File: src/rtl/fetch_unit_if.sv
// fetch_unit_if: bundles the instruction-memory handshake and the decode-side
// signals of the fetch stage.
//   master : fetch_unit side (drives imem_req/imem_addr and the instr head)
//   slave  : memory + decoder side (drives imem_ready/imem_rdata, stall, jump)
interface fetch_unit_if;
  localparam int unsigned XLEN = 32;

  logic            imem_req;
  logic [XLEN-1:0] imem_addr;
  logic            imem_ready;
  logic [XLEN-1:0] imem_rdata;
  logic [XLEN-1:0] instr;
  logic [XLEN-1:0] instr_pc;
  logic            instr_valid;
  logic            stall;
  logic            jump_en;
  logic [XLEN-1:0] jump_addr;

  modport master (
    output imem_req, imem_addr, instr, instr_pc, instr_valid,
    input  imem_ready, imem_rdata, stall, jump_en, jump_addr
  );

  modport slave (
    input  imem_req, imem_addr, instr, instr_pc, instr_valid,
    output imem_ready, imem_rdata, stall, jump_en, jump_addr
  );
endinterface

File: src/rtl/fetch_unit.sv
// fetch_unit: instruction fetch stage.
// Keeps the fetch PC, issues one-at-a-time word reads over a req/ready
// handshake, buffers returned words in a 2-entry queue and presents the
// registered queue head to the decoder. A taken jump in a consume cycle
// flushes the queue and any in-flight fetch and restarts at the target.
// Ports:
//   clk  - rising-edge clock
//   rst  - asynchronous active-high reset
//   bus  - fetch_unit_if.master (imem req/addr/ready/rdata, instr/instr_pc/
//          instr_valid, stall, jump_en/jump_addr)
module fetch_unit #(
  parameter logic [31:0] RESET_PC = 32'h0000_0000
) (
  input  logic          clk,
  input  logic          rst,
  fetch_unit_if.master  bus
);

  localparam int unsigned XLEN = 32;
  localparam int unsigned CW   = 2;

  // RUN: responses are accepted; DISCARD: the outstanding response is dropped
  localparam logic [0:0] ST_RUN     = 1'b0;
  localparam logic [0:0] ST_DISCARD = 1'b1;

  logic [0:0]      state_q,   state_d;
  logic            req_q,     req_d;
  logic [XLEN-1:0] addr_q,    addr_d;
  logic [XLEN-1:0] target_q,  target_d;
  logic [CW-1:0]   count_q,   count_d;
  logic            valid_q,   valid_d;
  logic [XLEN-1:0] e0_data_q, e0_data_d;
  logic [XLEN-1:0] e0_pc_q,   e0_pc_d;
  logic [XLEN-1:0] e1_data_q, e1_data_d;
  logic [XLEN-1:0] e1_pc_q,   e1_pc_d;

  logic            completion_c;
  logic            pending_c;
  logic            consume_c;
  logic            jump_c;
  logic            push_c;
  logic            pop_c;
  logic [XLEN-1:0] jump_target_c;

  // State register
  always_ff @(posedge clk or posedge rst) begin
    if (rst) begin
      state_q   <= ST_RUN;
      req_q     <= 1'b0;
      addr_q    <= RESET_PC;
      target_q  <= '0;
      count_q   <= '0;
      valid_q   <= 1'b0;
      e0_data_q <= '0;
      e0_pc_q   <= '0;
      e1_data_q <= '0;
      e1_pc_q   <= '0;
    end else begin
      state_q   <= state_d;
      req_q     <= req_d;
      addr_q    <= addr_d;
      target_q  <= target_d;
      count_q   <= count_d;
      valid_q   <= valid_d;
      e0_data_q <= e0_data_d;
      e0_pc_q   <= e0_pc_d;
      e1_data_q <= e1_data_d;
      e1_pc_q   <= e1_pc_d;
    end
  end

  // Next-state: handshake, queue update, jump/flush handling
  always_comb begin
    state_d   = state_q;
    req_d     = req_q;
    addr_d    = addr_q;
    target_d  = target_q;
    count_d   = count_q;
    valid_d   = valid_q;
    e0_data_d = e0_data_q;
    e0_pc_d   = e0_pc_q;
    e1_data_d = e1_data_q;
    e1_pc_d   = e1_pc_q;

    completion_c  = req_q && bus.imem_ready;
    pending_c     = req_q && !bus.imem_ready;
    consume_c     = valid_q && !bus.stall;
    jump_c        = consume_c && bus.jump_en;
    push_c        = completion_c && (state_q == ST_RUN) && !jump_c;
    pop_c         = consume_c && !jump_c;
    jump_target_c = e0_pc_q + (bus.jump_addr << 2);

    if (jump_c) begin
      count_d = '0;
      valid_d = 1'b0;
      if (pending_c) begin
        // Request must stay stable until it completes; remember the target
        state_d  = ST_DISCARD;
        target_d = jump_target_c;
      end else begin
        state_d = ST_RUN;
        addr_d  = jump_target_c;
        req_d   = 1'b1;
      end
    end else begin
      unique case ({push_c, pop_c})
        2'b11: begin
          if (count_q == CW'(2)) begin
            e0_data_d = e1_data_q;
            e0_pc_d   = e1_pc_q;
            e1_data_d = bus.imem_rdata;
            e1_pc_d   = addr_q;
          end else begin
            e0_data_d = bus.imem_rdata;
            e0_pc_d   = addr_q;
          end
        end
        2'b01: begin
          e0_data_d = e1_data_q;
          e0_pc_d   = e1_pc_q;
          count_d   = count_q - CW'(1);
        end
        2'b10: begin
          if (count_q == CW'(0)) begin
            e0_data_d = bus.imem_rdata;
            e0_pc_d   = addr_q;
          end else begin
            e1_data_d = bus.imem_rdata;
            e1_pc_d   = addr_q;
          end
          count_d = count_q + CW'(1);
        end
        default: ;
      endcase
      valid_d = (count_d != CW'(0));

      if (completion_c) begin
        if (state_q == ST_DISCARD) begin
          state_d = ST_RUN;
          addr_d  = target_q;
        end else begin
          addr_d = addr_q + 32'd4;
        end
      end

      // Issue only with no request outstanding; keeps count+outstanding <= 2
      if (!pending_c) begin
        req_d = (count_d < CW'(2));
      end
    end
  end

  assign bus.imem_req    = req_q;
  assign bus.imem_addr   = addr_q;
  assign bus.instr       = e0_data_q;
  assign bus.instr_pc    = e0_pc_q;
  assign bus.instr_valid = valid_q;

endmodule
File: src/flat_wrapper.sv
// flat-port wrapper written by rule: the top's interface ports become plain ports
module fetch_unit_flat 
#(
  parameter logic [31:0] RESET_PC = 32'h0000_0000
)
  (clk, rst, bus_imem_req, bus_imem_addr, bus_instr, bus_instr_pc, bus_instr_valid, bus_imem_ready, bus_imem_rdata, bus_stall, bus_jump_en, bus_jump_addr);
  fetch_unit_if bus_i ();
  input  logic clk;
  input  logic rst;
  output wire logic [$bits(bus_i.imem_req)-1:0] bus_imem_req;
  output wire logic [$bits(bus_i.imem_addr)-1:0] bus_imem_addr;
  output wire logic [$bits(bus_i.instr)-1:0] bus_instr;
  output wire logic [$bits(bus_i.instr_pc)-1:0] bus_instr_pc;
  output wire logic [$bits(bus_i.instr_valid)-1:0] bus_instr_valid;
  input wire logic [$bits(bus_i.imem_ready)-1:0] bus_imem_ready;
  input wire logic [$bits(bus_i.imem_rdata)-1:0] bus_imem_rdata;
  input wire logic [$bits(bus_i.stall)-1:0] bus_stall;
  input wire logic [$bits(bus_i.jump_en)-1:0] bus_jump_en;
  input wire logic [$bits(bus_i.jump_addr)-1:0] bus_jump_addr;
  assign bus_imem_req = bus_i.imem_req;
  assign bus_imem_addr = bus_i.imem_addr;
  assign bus_instr = bus_i.instr;
  assign bus_instr_pc = bus_i.instr_pc;
  assign bus_instr_valid = bus_i.instr_valid;
  assign bus_i.imem_ready = bus_imem_ready;
  assign bus_i.imem_rdata = bus_imem_rdata;
  assign bus_i.stall = bus_stall;
  assign bus_i.jump_en = bus_jump_en;
  assign bus_i.jump_addr = bus_jump_addr;
  fetch_unit #(.RESET_PC(RESET_PC)) u_core (.clk(clk), .rst(rst), .bus(bus_i));
endmodule
File: config.mk
export PLATFORM = ihp-sg13g2
export DESIGN_NAME = fetch_unit_flat
export DESIGN_NICKNAME = d
export VERILOG_FILES = /design/src/rtl/fetch_unit_if.sv /design/src/rtl/fetch_unit.sv /design/src/flat_wrapper.sv
export SDC_FILE = /design/constraint.sdc
export NUM_CORES = 1
export LEC_CHECK = 0
export BUFFER_PORTS_ARGS = -buffer_cell sg13g2_buf_2
export CAP_MARGIN = 40
export CORE_MARGIN = 35
export CORE_UTILIZATION = 47
export DETAILED_ROUTE_END_ITERATION = 7
export MAX_ROUTING_LAYER = Metal4
export PLACE_DENSITY = 0.74
export REMOVE_ABC_BUFFERS = 1
export SETUP_SLACK_MARGIN = 0.15
export SYNTH_ARGS = -nofsm -noshare
export SYNTH_HDL_FRONTEND = slang
export SYNTH_SLANG_ARGS = --single-unit
File: constraint.sdc
create_clock -name clk -period 3.5 [get_ports clk]
set_input_delay 0.175 -clock clk [delete_from_list [all_inputs] [get_ports clk]]
set_output_delay 0.175 -clock clk [all_outputs]
set_load 0.005 [all_outputs]
==> run_results.csv, run 1 <==
group,metric,value,unit
run_status,outcome,"finished with violations",
run_status,violations,"max-fanout violations",
global_routing,grt_overflow_total,0,
cells_and_area,stdcell_count,1482,
drt,viasPerCell,6.23,
global_routing,grt_pass1_wl,66200,µm
drt,drtPass1Iterations,5,
floorplanning,ios,167,
synthesis,yosysWarningCount,1,
sta,drv_fanout,1,
drt,drcViolationCount,0,
synthesis,ys_ff_latch,197,
synthesis,synth_top_area_cell,"dfrbpq_1",
pwr,p_per_area,435,nW/µm²
placed_design,place_area,21400,µm²
sta,slew_violations,0,
critical_path,path_class,"flop to flop",
critical_path,crit_buf_inv,3,
cts,clock_sinks,197,
global_routing,grt_max_degree,17,
cts,cts_tree,"built",
synthesis,synth_most_common_cell,"dfrbpq_1",
cells_and_area,drive_above_1_share,15.2,%
sta,fin_ws,970,ps
global_routing,grt_antenna_before_repair,0,
synthesis,synth_top_flop_cell,"dfrbpq_1",
synthesis,synth_comb_area_leader,"simple AND/OR/NAND/NOR gates",
synthesis,syn_area,20000,µm²
critical_path,arrival,2780,ps
placed_design,post-dp-hpwl,33900,µm
critical_path,critPathCaptureType,"flop",
global_routing,track_usage,10.2,%
synthesis,synth_top_area_share,48.2,%
sta,max_slew_margin,78.3,%
synthesis,synth_common_cells,"dfrbpq_1, nand2_1, o21ai_1, a21oi_1, mux2_1",
cells_and_area,syn2layout_area_growth,17.0,%
global_routing,metal3_usage,12.7,%
synthesis,synthCells,1214,
pwr,internal_power,7.25,mW
cells_and_area,antenna_cells,0,
floorplanning,dieHeight,276,µm
cts,clk_pin_slew_worst_paths,30,ps
cts,clkLatencyLatePin,370,ps
placed_design,place_congestion,0.680,
sta,worst_slew_pin_slew,544,ps
global_routing,metal4_usage,0,%
sta,clock.fmax,395,MHz
cts,cts.path.max_buffers,3,
synthesis,synth-simple-area-share,16.9,%
sta,worst_clock_skew,5.08,ps
global_routing,grt_pass1_vias,9510,
sta,finalCriticalPeriod,2530,ps
placed_design,dp_slack,935,ps
floorplanning,die_w,276,µm
pwr,ir_drop,5.73,mV
cells_and_area,stdcell_area,23400,µm²
cts,cts_setup_buffers,0,
pwr,p_switching,2.92,mW
pwr,p_seq_share,48.9,%
drt,drtIter0Drc,453,
cts,cts_max_level,5,
synthesis,synth_cell_types,35,
critical_path,worstPathCellList,"nor2b_1 > nand2_1 > nand2b_1 > nor2_1 > o21ai_1 > buf_2 > buf_2 > buf_1 > nor2b_1 > a21oi_1 > o21ai_1",
cells_and_area,fillers,2188,
pwr,p_leak,1280,nW
drt,ant_nets,0,
drt,via_count,9235,
drt,wire_per_inst,29.3,µm
run,drv_cap,0,
critical_path,start_kind,"flop",
pwr,p_comb_share,30.8,%
sta,min_period_over_period,72.3,%
critical_path,cp_max_fo,8,
sta,setup_viol,0,
cts,cts_made_buffers,49,
floorplanning,coreArea,41300,µm²
cells_and_area,fin_nets,1548,
sta,fin_tns_setup,0,ps
synthesis,muxShareOfSynthArea,7.61,%
pwr,pwr-share-clk,20.3,%
critical_path,cp_top_family,"simple AND/OR/NAND/NOR gates",
critical_path,cp.required,3750,ps
floorplanning,die_area,76400,µm²
cts,root_buffer,"buf_8",
worst_hold_path,hold_class,"primary input to flop",
synthesis,synth_compound_area_share,15.9,%
critical_path,slowest_stage,"o21ai_1",
global_routing,use_metal2,17.2,%
floorplanning,start_util,48.5,%
critical_path,crit_path_max_incr_delay,480,ps
synthesis,synth.area.top_cells,"dfrbpq_1, mux2_1, o21ai_1",
placed_design,dp_cells,1396,
floorplanning,num_rows,53,
sta,hold_viol,0,
placed_design,port_buffers,164,
global_routing,gr-max-usage-layer,"Metal2",
pwr,p_sw_share,28.7,%
synthesis,seq_area_frac_synth,48.2,%
pwr,finalPower,10.2,mW
synthesis,postSynthAreaPerCell,16.5,µm²
drt,drt-total-wl,43400,µm
sta,rsz0062_at_grt,"no",
synthesis,synth-xor-area-share,5.51,%
floorplanning,tap_cells,0,
==> through the flow <==
stage | utilization, % | hold WS, ps
2_1_floorplan | - | 260
3_3_place_gp | 51.8 | 271
3_5_place_dp | 51.8 | 278
4_1_cts | 56.8 | 47.4
5_1_grt | 56.8 | 37.9
6_report | 56.8 | 68.2
==> cell type report <==
type	count	area, µm²	share of cell area [%]
Sequential cell	197	9650	41.2
Multi-Input combinational cell	888	9190	39.2
Timing Repair Buffer	318	2910	12.4
Clock buffer	49	1500	6.42
Inverter	25	140	0.597
Clock inverter	5	27.2	0.116
==> path summary, 6_finish.rpt <==
path | end | slack, ps | depth (start not counted) | startpoint
max in group asynchronous | u_core.bus.instr_pc[18] | 2360 | 6 | rst
max reg2reg | u_core.bus.instr[28] | 970 | 11 | u_core.bus.instr_valid
min in group asynchronous | u_core.bus.instr_valid | 180 | 2 | rst
min | u_core.bus.imem_req | 70 | 3 | bus_imem_ready
max | u_core.bus.instr[28] | 970 | 11 | u_core.bus.instr_valid
min reg2reg | u_core.bus.instr[20] | 280 | 2 | u_core.bus.instr[20]
==> power by group through the flow <==
stage / logic, mW / registers [mW] / clock network [mW]
after detailed placement: 3.14 / 5.00 / 0
after CTS: 3.17 / 4.98 / 2.08
final: 3.14 / 4.98 / 2.06
after floorplan: 2.16 / 4.93 / 0
after global placement: 3.06 / 4.97 / 0
after global routing: 3.53 / 5.07 / 2.17
==> kinds of logic after synthesis <==
family	after synthesis
and+or+nand+nor	402
DFF	197
buffers and inverters	129
xor gates and xnor gates	76
muxes	84
AOI/OAI and AO/OA	326
==> tightest hold or removal path: cells and delay by family <==
kind,cells,cell delay (ps)
AND/OR/NAND/NOR,2,160
buffers and inverters,1,60
==> registers in the layout (all words and copies together) (netlist names) <==
register	flops
u_core.target_q	32
u_core.e1_pc_q	32
u_core.count_q	2
u_core.bus.instr_valid	1
u_core.bus.instr	32
u_core.bus.imem_addr	32
u_core.state_q	1
u_core.e1_data_q	32
u_core.bus.imem_req	1
u_core.bus.instr_pc	32
==> placed cells by master (no fill, tap or decap), types with 26 or more instances in the layout <==
cell type and n:
nand2_1 142, nor2b_1 64, buf_1 118, xnor2_1 50
dlygate4sd3_1 32, a21oi_1 133, xor2_1 26, dfrbpq_1 197
nor2_1 77, o21ai_1 134, inv_1 28, buf_8 33
buf_2 167, mux2_1 84
==> repair_timing <==
action,4_1_cts,5_1_grt
gates resized for setup,0,0
hold buffers,32,0
endpoints found under the hold margin,32,0
==> per-layer routing <==
layer / wire length, µm / up-vias / share of wire (%)
Metal2: 21700 / 4214 / 50
Metal1: - / 4850 / -
Metal3: 20800 / 171 / 48
Metal5: 0 / - / 0
Metal4: 1020 / 0 / 2.3
Power figures use the tool's default switching activity.
==> inputs of run 2 (changes only) <==
PLACE_DENSITY = 0.72   (was 0.74)
clock period = 2.5 ns   (was 3.5 ns; I/O delays follow)
==> run 2 against run 1 <==
The run still ends with max-fanout violations unresolved. Register-to-register slack got worse by 660 ps. Clock power increased by 39%. Count of clock-buffer cells in the layout unchanged. Routed wire length increased by 1.5%. First-iteration DRC count increased by 1.3%. Critical path depth increased by 2. Final cell count increased by 1.6%. Non-clock buffer count increased by 23. Utilization increased by 0.53 points. Hold slack got worse by 41 ps. Critical path type unchanged.
==> run_results.csv, run 2 (synthesis gave the netlist of run 1 again) <==
group,metric,value,unit
run_status,outcome,"finished with violations",
run_status,violations,"max-fanout violations",
drt,drtPass1Iterations,4,
floorplanning,dieHeight,276,µm
critical_path,cp.required,2760,ps
placed_design,port_buffers,164,
drt,wire_per_inst,29.3,µm
pwr,internal_power,10.2,mW
floorplanning,ios,167,
floorplanning,start_util,48.5,%
global_routing,grt_antenna_before_repair,0,
sta,hold_viol,0,
global_routing,grt_overflow_total,0,
sta,slew_violations,0,
floorplanning,num_rows,53,
global_routing,grt_max_degree,17,
pwr,p_per_area,607,nW/µm²
drt,wl_metal3,20900,µm
global_routing,grt_pass1_wl,66400,µm
placed_design,place_area,21500,µm²
drt,drt-total-wl,44100,µm
sta,fin_ws,312,ps
critical_path,ff2ff_path_depth,13,
cells_and_area,final_common_cell,"dfrbpq_1",
sta,min_period_over_period,87.5,%
placed_design,dp_slack,205,ps
sta,max_slew_margin,82.6,%
critical_path,arrival,2450,ps
global_routing,grt_pass1_vias,9437,
cells_and_area,syn2layout_area_growth,18.0,%
pwr,p_leak,1260,nW
cts,root_buffer,"buf_8",
critical_path,path_class,"flop to flop",
drt,drcViolationCount,0,
critical_path,critPathCaptureType,"flop",
pwr,p_seq_share,48.6,%
cts,cts_max_level,5,
worst_hold_path,hold_class,"primary input to flop",
cts,clk_pin_slew_worst_paths,30,ps
cells_and_area,antenna_cells,0,
cells_and_area,fin_nets,1571,
floorplanning,coreArea,41300,µm²
drt,via_count,9309,
placed_design,dp_cells,1412,
pwr,p_comb_share,31.4,%
run,drv_cap,0,
cells_and_area,final_cell_mix,"dfrbpq_1, buf_2, nand2_1, o21ai_1",
critical_path,start_kind,"flop",
sta,drv_fanout,1,
cts,cts_made_buffers,49,
worst_hold_path,min_path_cells,4,
placed_design,place_congestion,0.691,
cts,clkLatencyLatePin,380,ps
drt,viasPerCell,6.19,
cells_and_area,drive_above_1_share,15.7,%
critical_path,cp_max_fo,8,
cells_and_area,stdcell_count,1505,
sta,worst_clock_skew,14.6,ps
pwr,pwr-share-clk,20.0,%
sta,finalCriticalPeriod,2190,ps
pwr,p_sw_share,28.8,%
placed_design,post-dp-hpwl,34700,µm
sta,worst_slew_pin_slew,437,ps
floorplanning,die_w,276,µm
cts,cts_tree,"built",
pwr,ir_drop,10.3,mV
pwr,p_switching,4.13,mW
sta,rsz0062_at_grt,"yes",
sta,setup_viol,0,
floorplanning,die_area,76400,µm²
drt,wl_metal2,22400,µm
cts,clock_sinks,197,
global_routing,track_usage,10.2,%
drt,wl_metal4,764,µm
floorplanning,tap_cells,0,
sta,clock.fmax,457,MHz
cts,cts.path.max_buffers,3,
drt,ant_nets,0,
drt,drtIter0Drc,459,
cells_and_area,stdcell_area,23600,µm²
[run 2: area by class of cell]
class | instances | area (µm²)
Timing Repair Buffer | 341 | 3100
Fill cell | 2205 | 17600
Clock buffer | 49 | 1500
Inverter | 25 | 140
Sequential cell | 197 | 9650
Clock inverter | 5 | 27.2
Multi-Input combinational cell | 888 | 9210
[run 2: timing repair]
item / 4_1_cts / 5_1_grt
resized for setup: 0 / 4
endpoints found under the setup margin: 0 / 18
setup buffers: 0 / 7
hold buffers: 32 / 0
hold endpoints to repair: 48 / 0
[run 2: path summary, 6_finish.rpt]
path	from	to	slack [ps]
worst max-delay path	u_core.bus.imem_addr[4]	u_core.bus.imem_addr[28]	310
worst min-delay path	bus_jump_en	u_core.count_q[0]	30
worst max register to register	u_core.bus.imem_addr[4]	u_core.bus.imem_addr[28]	310
worst min register to register	u_core.bus.instr[18]	u_core.bus.instr[18]	280
max in group asynchronous	rst	u_core.e1_data_q[26]	1580
min in group asynchronous	rst	u_core.target_q[26]	190
[run 2: critical path, cell delays in order, from the launching register on]
cell,delay (ps)
dfrbpq_1,260
nand4_1,220
nor4_2,250
and4_2,270
nand2_2,90
nor4_2,100
buf_2,130
buf_1,80
nand3_1,100
mux2_1,160
a21oi_1,70
o21ai_1,100
and4_1,180
o21ai_1,50
[run 2: power groups by stage]
stage                     clock [mW]  sequential (mW)  combinational [mW]
after floorplan                    0             6.91                3.02
after global placement             0             6.96                4.34
after detailed placement           0             7.00                4.46
after CTS                       2.90             6.97                4.51
after global routing            3.04             7.11                5.02
final                           2.87             6.97                4.50
[run 2: per-layer routing]
| layer | global-route usage, % | vias up | part of all wire [%] |
|---|---|---|---|
| Metal5 | - | - | 0 |
| Metal4 | 0.0277 | 0 | 1.7 |
| Metal3 | 12.7 | 160 | 47 |
| Metal2 | 17.4 | 4246 | 51 |
| Metal1 | - | 4903 | - |
[run 2: stage by stage]
| stage | total power, mW | util, % | TNS (ps) | hold slack, ps |
|---|---|---|---|---|
| after floorplan | 9.93 | - | -374430 | 254 |
| after CTS | 14.4 | 57.1 | 0 | 8.83 |
| final | 14.3 | 57.3 | 0 | 27.1 |
| after global routing | 15.2 | 57.3 | 0 | 1.83 |
| after global placement | 11.3 | 52.1 | 0 | 272 |
| after detailed placement | 11.5 | 52.1 | 0 | 275 |
==> inputs of run 3 (changes only) <==
BUFFER_PORTS_ARGS = -buffer_cell sg13g2_buf_4   (was -buffer_cell sg13g2_buf_2)
SLEW_MARGIN = 20   (was default)
==> run 3 against run 2 <==
The flow still finishes with violations (max-fanout violations). Combinational power rose by 5.8%. Global-route usage hardly changed. Via count decreased by 0.83%. Setup slack better by 63 ps. Count of clock-buffer cells in the layout stayed put. Final area is 3.6% higher. Total power is 2.0% higher. Routed wire length decreased by 0.29%. Largest cell class unchanged.
==> run_results.csv, run 3 (synthesis gave the netlist of run 1 again) <==
group,metric,value,unit
drt,drcViolationCount,0,
cts,cts_made_buffers,49,
sta,slew_violations,0,
critical_path,ff2ff_path_depth,12,
sta,fin_ws,375,ps
drt,wl_metal4,782,µm
floorplanning,die_area,76400,µm²
global_routing,grt_pass1_wl,66800,µm
placed_design,port_buffers,164,
pwr,p_comb_share,32.5,%
critical_path,reg2reg_to,"u_core.bus.imem_addr[31]",
floorplanning,ios,167,
global_routing,grt_max_degree,17,
critical_path,r2r_start,"u_core.bus.imem_addr[4]",
placed_design,place_congestion,0.690,
worst_hold_path,hold_class,"primary input to flop",
cts,cts.path.max_buffers,3,
floorplanning,coreArea,41300,µm²
sta,clock.fmax,471,MHz
sta,worst_slew_pin_slew,326,ps
cells_and_area,antenna_cells,0,
floorplanning,die_w,276,µm
sta,max_slew_margin,87.0,%
floorplanning,tap_cells,0,
pwr,p_switching,4.15,mW
sta,worst_clock_skew,6.97,ps
sta,setup_viol,0,
sta,rsz0062_at_grt,"no",
cells_and_area,final_cell_mix,"dfrbpq_1, buf_4, nand2_1, o21ai_1, a21oi_1",
cells_and_area,fin_nets,1566,
global_routing,grt_antenna_before_repair,0,
critical_path,start_kind,"flop",
critical_path,cp.required,2730,ps
cts,clkLatencyLatePin,370,ps
drt,ant_nets,0,
drt,wl_metal3,21000,µm
drt,viasPerCell,6.15,
critical_path,critPathCaptureType,"flop",
critical_path,cp-endpoint,"u_core.bus.imem_addr[31]",
drt,drt-total-wl,44000,µm
placed_design,dp_cells,1410,
sta,min_period_over_period,85.0,%
run_status,violations,"max-fanout violations",
run,drv_cap,0,
pwr,internal_power,10.5,mW
drt,wire_per_inst,29.3,µm
placed_design,post-dp-hpwl,34800,µm
critical_path,arrival,2360,ps
drt,via_count,9232,
pwr,p_seq_share,47.9,%
sta,drv_fanout,1,
drt,wl_metal2,22200,µm
floorplanning,num_rows,53,
sta,finalCriticalPeriod,2120,ps
placed_design,dp_slack,238,ps
pwr,p_sw_share,28.3,%
drt,drtPass1Iterations,4,
pwr,pwr-share-clk,19.6,%
cts,cts_tree,"built",
global_routing,track_usage,10.2,%
cts,cts_max_level,5,
cts,clock_sinks,197,
global_routing,grt_overflow_total,0,
global_routing,grt_pass1_vias,9554,
pwr,p_leak,1230,nW
critical_path,path_class,"flop to flop",
run_status,outcome,"finished with violations",
sta,hold_viol,0,
floorplanning,start_util,48.5,%
cells_and_area,final_common_cell,"dfrbpq_1",
drt,drtIter0Drc,363,
pwr,p_per_area,597,nW/µm²
critical_path,startpoint,"u_core.bus.imem_addr[4]",
cells_and_area,stdcell_count,1500,
critical_path,cp_max_fo,8,
cells_and_area,drive_above_1_share,15.9,%
cts,clk_pin_slew_worst_paths,30,ps
pwr,finalPower,14.6,mW
floorplanning,dieHeight,276,µm
critical_path,rrSetupSlack,380,ps
cells_and_area,syn2layout_area_growth,22.3,%
cts,root_buffer,"buf_8",
pwr,ir_drop,7.58,mV
## run 3: changes by cell type in the layout (fill, tap and decap cells not counted), sizes merged
cell and change:
dlygate4sd3 +1, buf -6
## run 3: repair_timing
action,in CTS,in global routing
hold buffers,33,0
hold endpoints to repair,56,0
resized for setup,0,5
setup endpoints to repair,0,63
setup buffers,0,3
## run 3: through the flow
stage	setup TNS (ps)	instance area, µm²	hold WS (ps)	utilization [%]
floorplan	-374430	19000	254	-
global placement	0	22400	272	54.2
detailed placement	0	22400	277	54.2
CTS	0	24400	14.2	59.2
global route	0	24500	28.1	59.4
finish	0	24500	30.9	59.4
## run 3: per-layer routing
layer,up-vias,track usage (%),share of wire (%)
Metal1,4881,-,-
Metal4,0,0,1.8
Metal2,4203,17.3,50
Metal5,-,-,0
Metal3,148,12.8,48
## run 3: power groups by stage
stage / Clock [mW] / Sequential [mW] / Combinational [mW]
after floorplan: 0 / 6.91 / 3.02
after global placement: 0 / 7.00 / 4.63
after detailed placement: 0 / 7.03 / 4.74
after CTS: 2.89 / 7.01 / 4.80
after global routing: 3.02 / 7.13 / 5.31
final: 2.87 / 7.00 / 4.76
## run 3: area by class of cell
class,count,area [µm²]
timing repair buffer,336,3950
clock inverter,5,27.2
fill,2138,16800
sequential,197,9650
inverter,25,140
clock buffer,49,1500
multi-input combinational,888,9220
## run 3: worst max-delay path: stages, from the launching register on
cell and delay [ps]:
dfrbpq_1 260, nand4_1 190, nor4_2 220, and4_2 260, nand2_2 90, nor4_2 110
buf_2 140, and4_1 220, nand3_1 130, or4_1 180, nand3_1 50, a22oi_1 70
o21ai_1 60
## run 3: how the worst min path moves through the flow
stage | start | endpoint | cells after the start
after floorplan | bus_imem_rdata[0] | u_core.e1_data_q[0] | 1
after global placement | u_core.target_q[23] | u_core.target_q[23] | 2
after detailed placement | u_core.target_q[19] | u_core.target_q[19] | 2
after CTS | bus_jump_en | u_core.count_q[0] | 4
after global routing | bus_jump_addr[0] | u_core.target_q[2] | 3
final | bus_jump_addr[0] | u_core.target_q[2] | 3
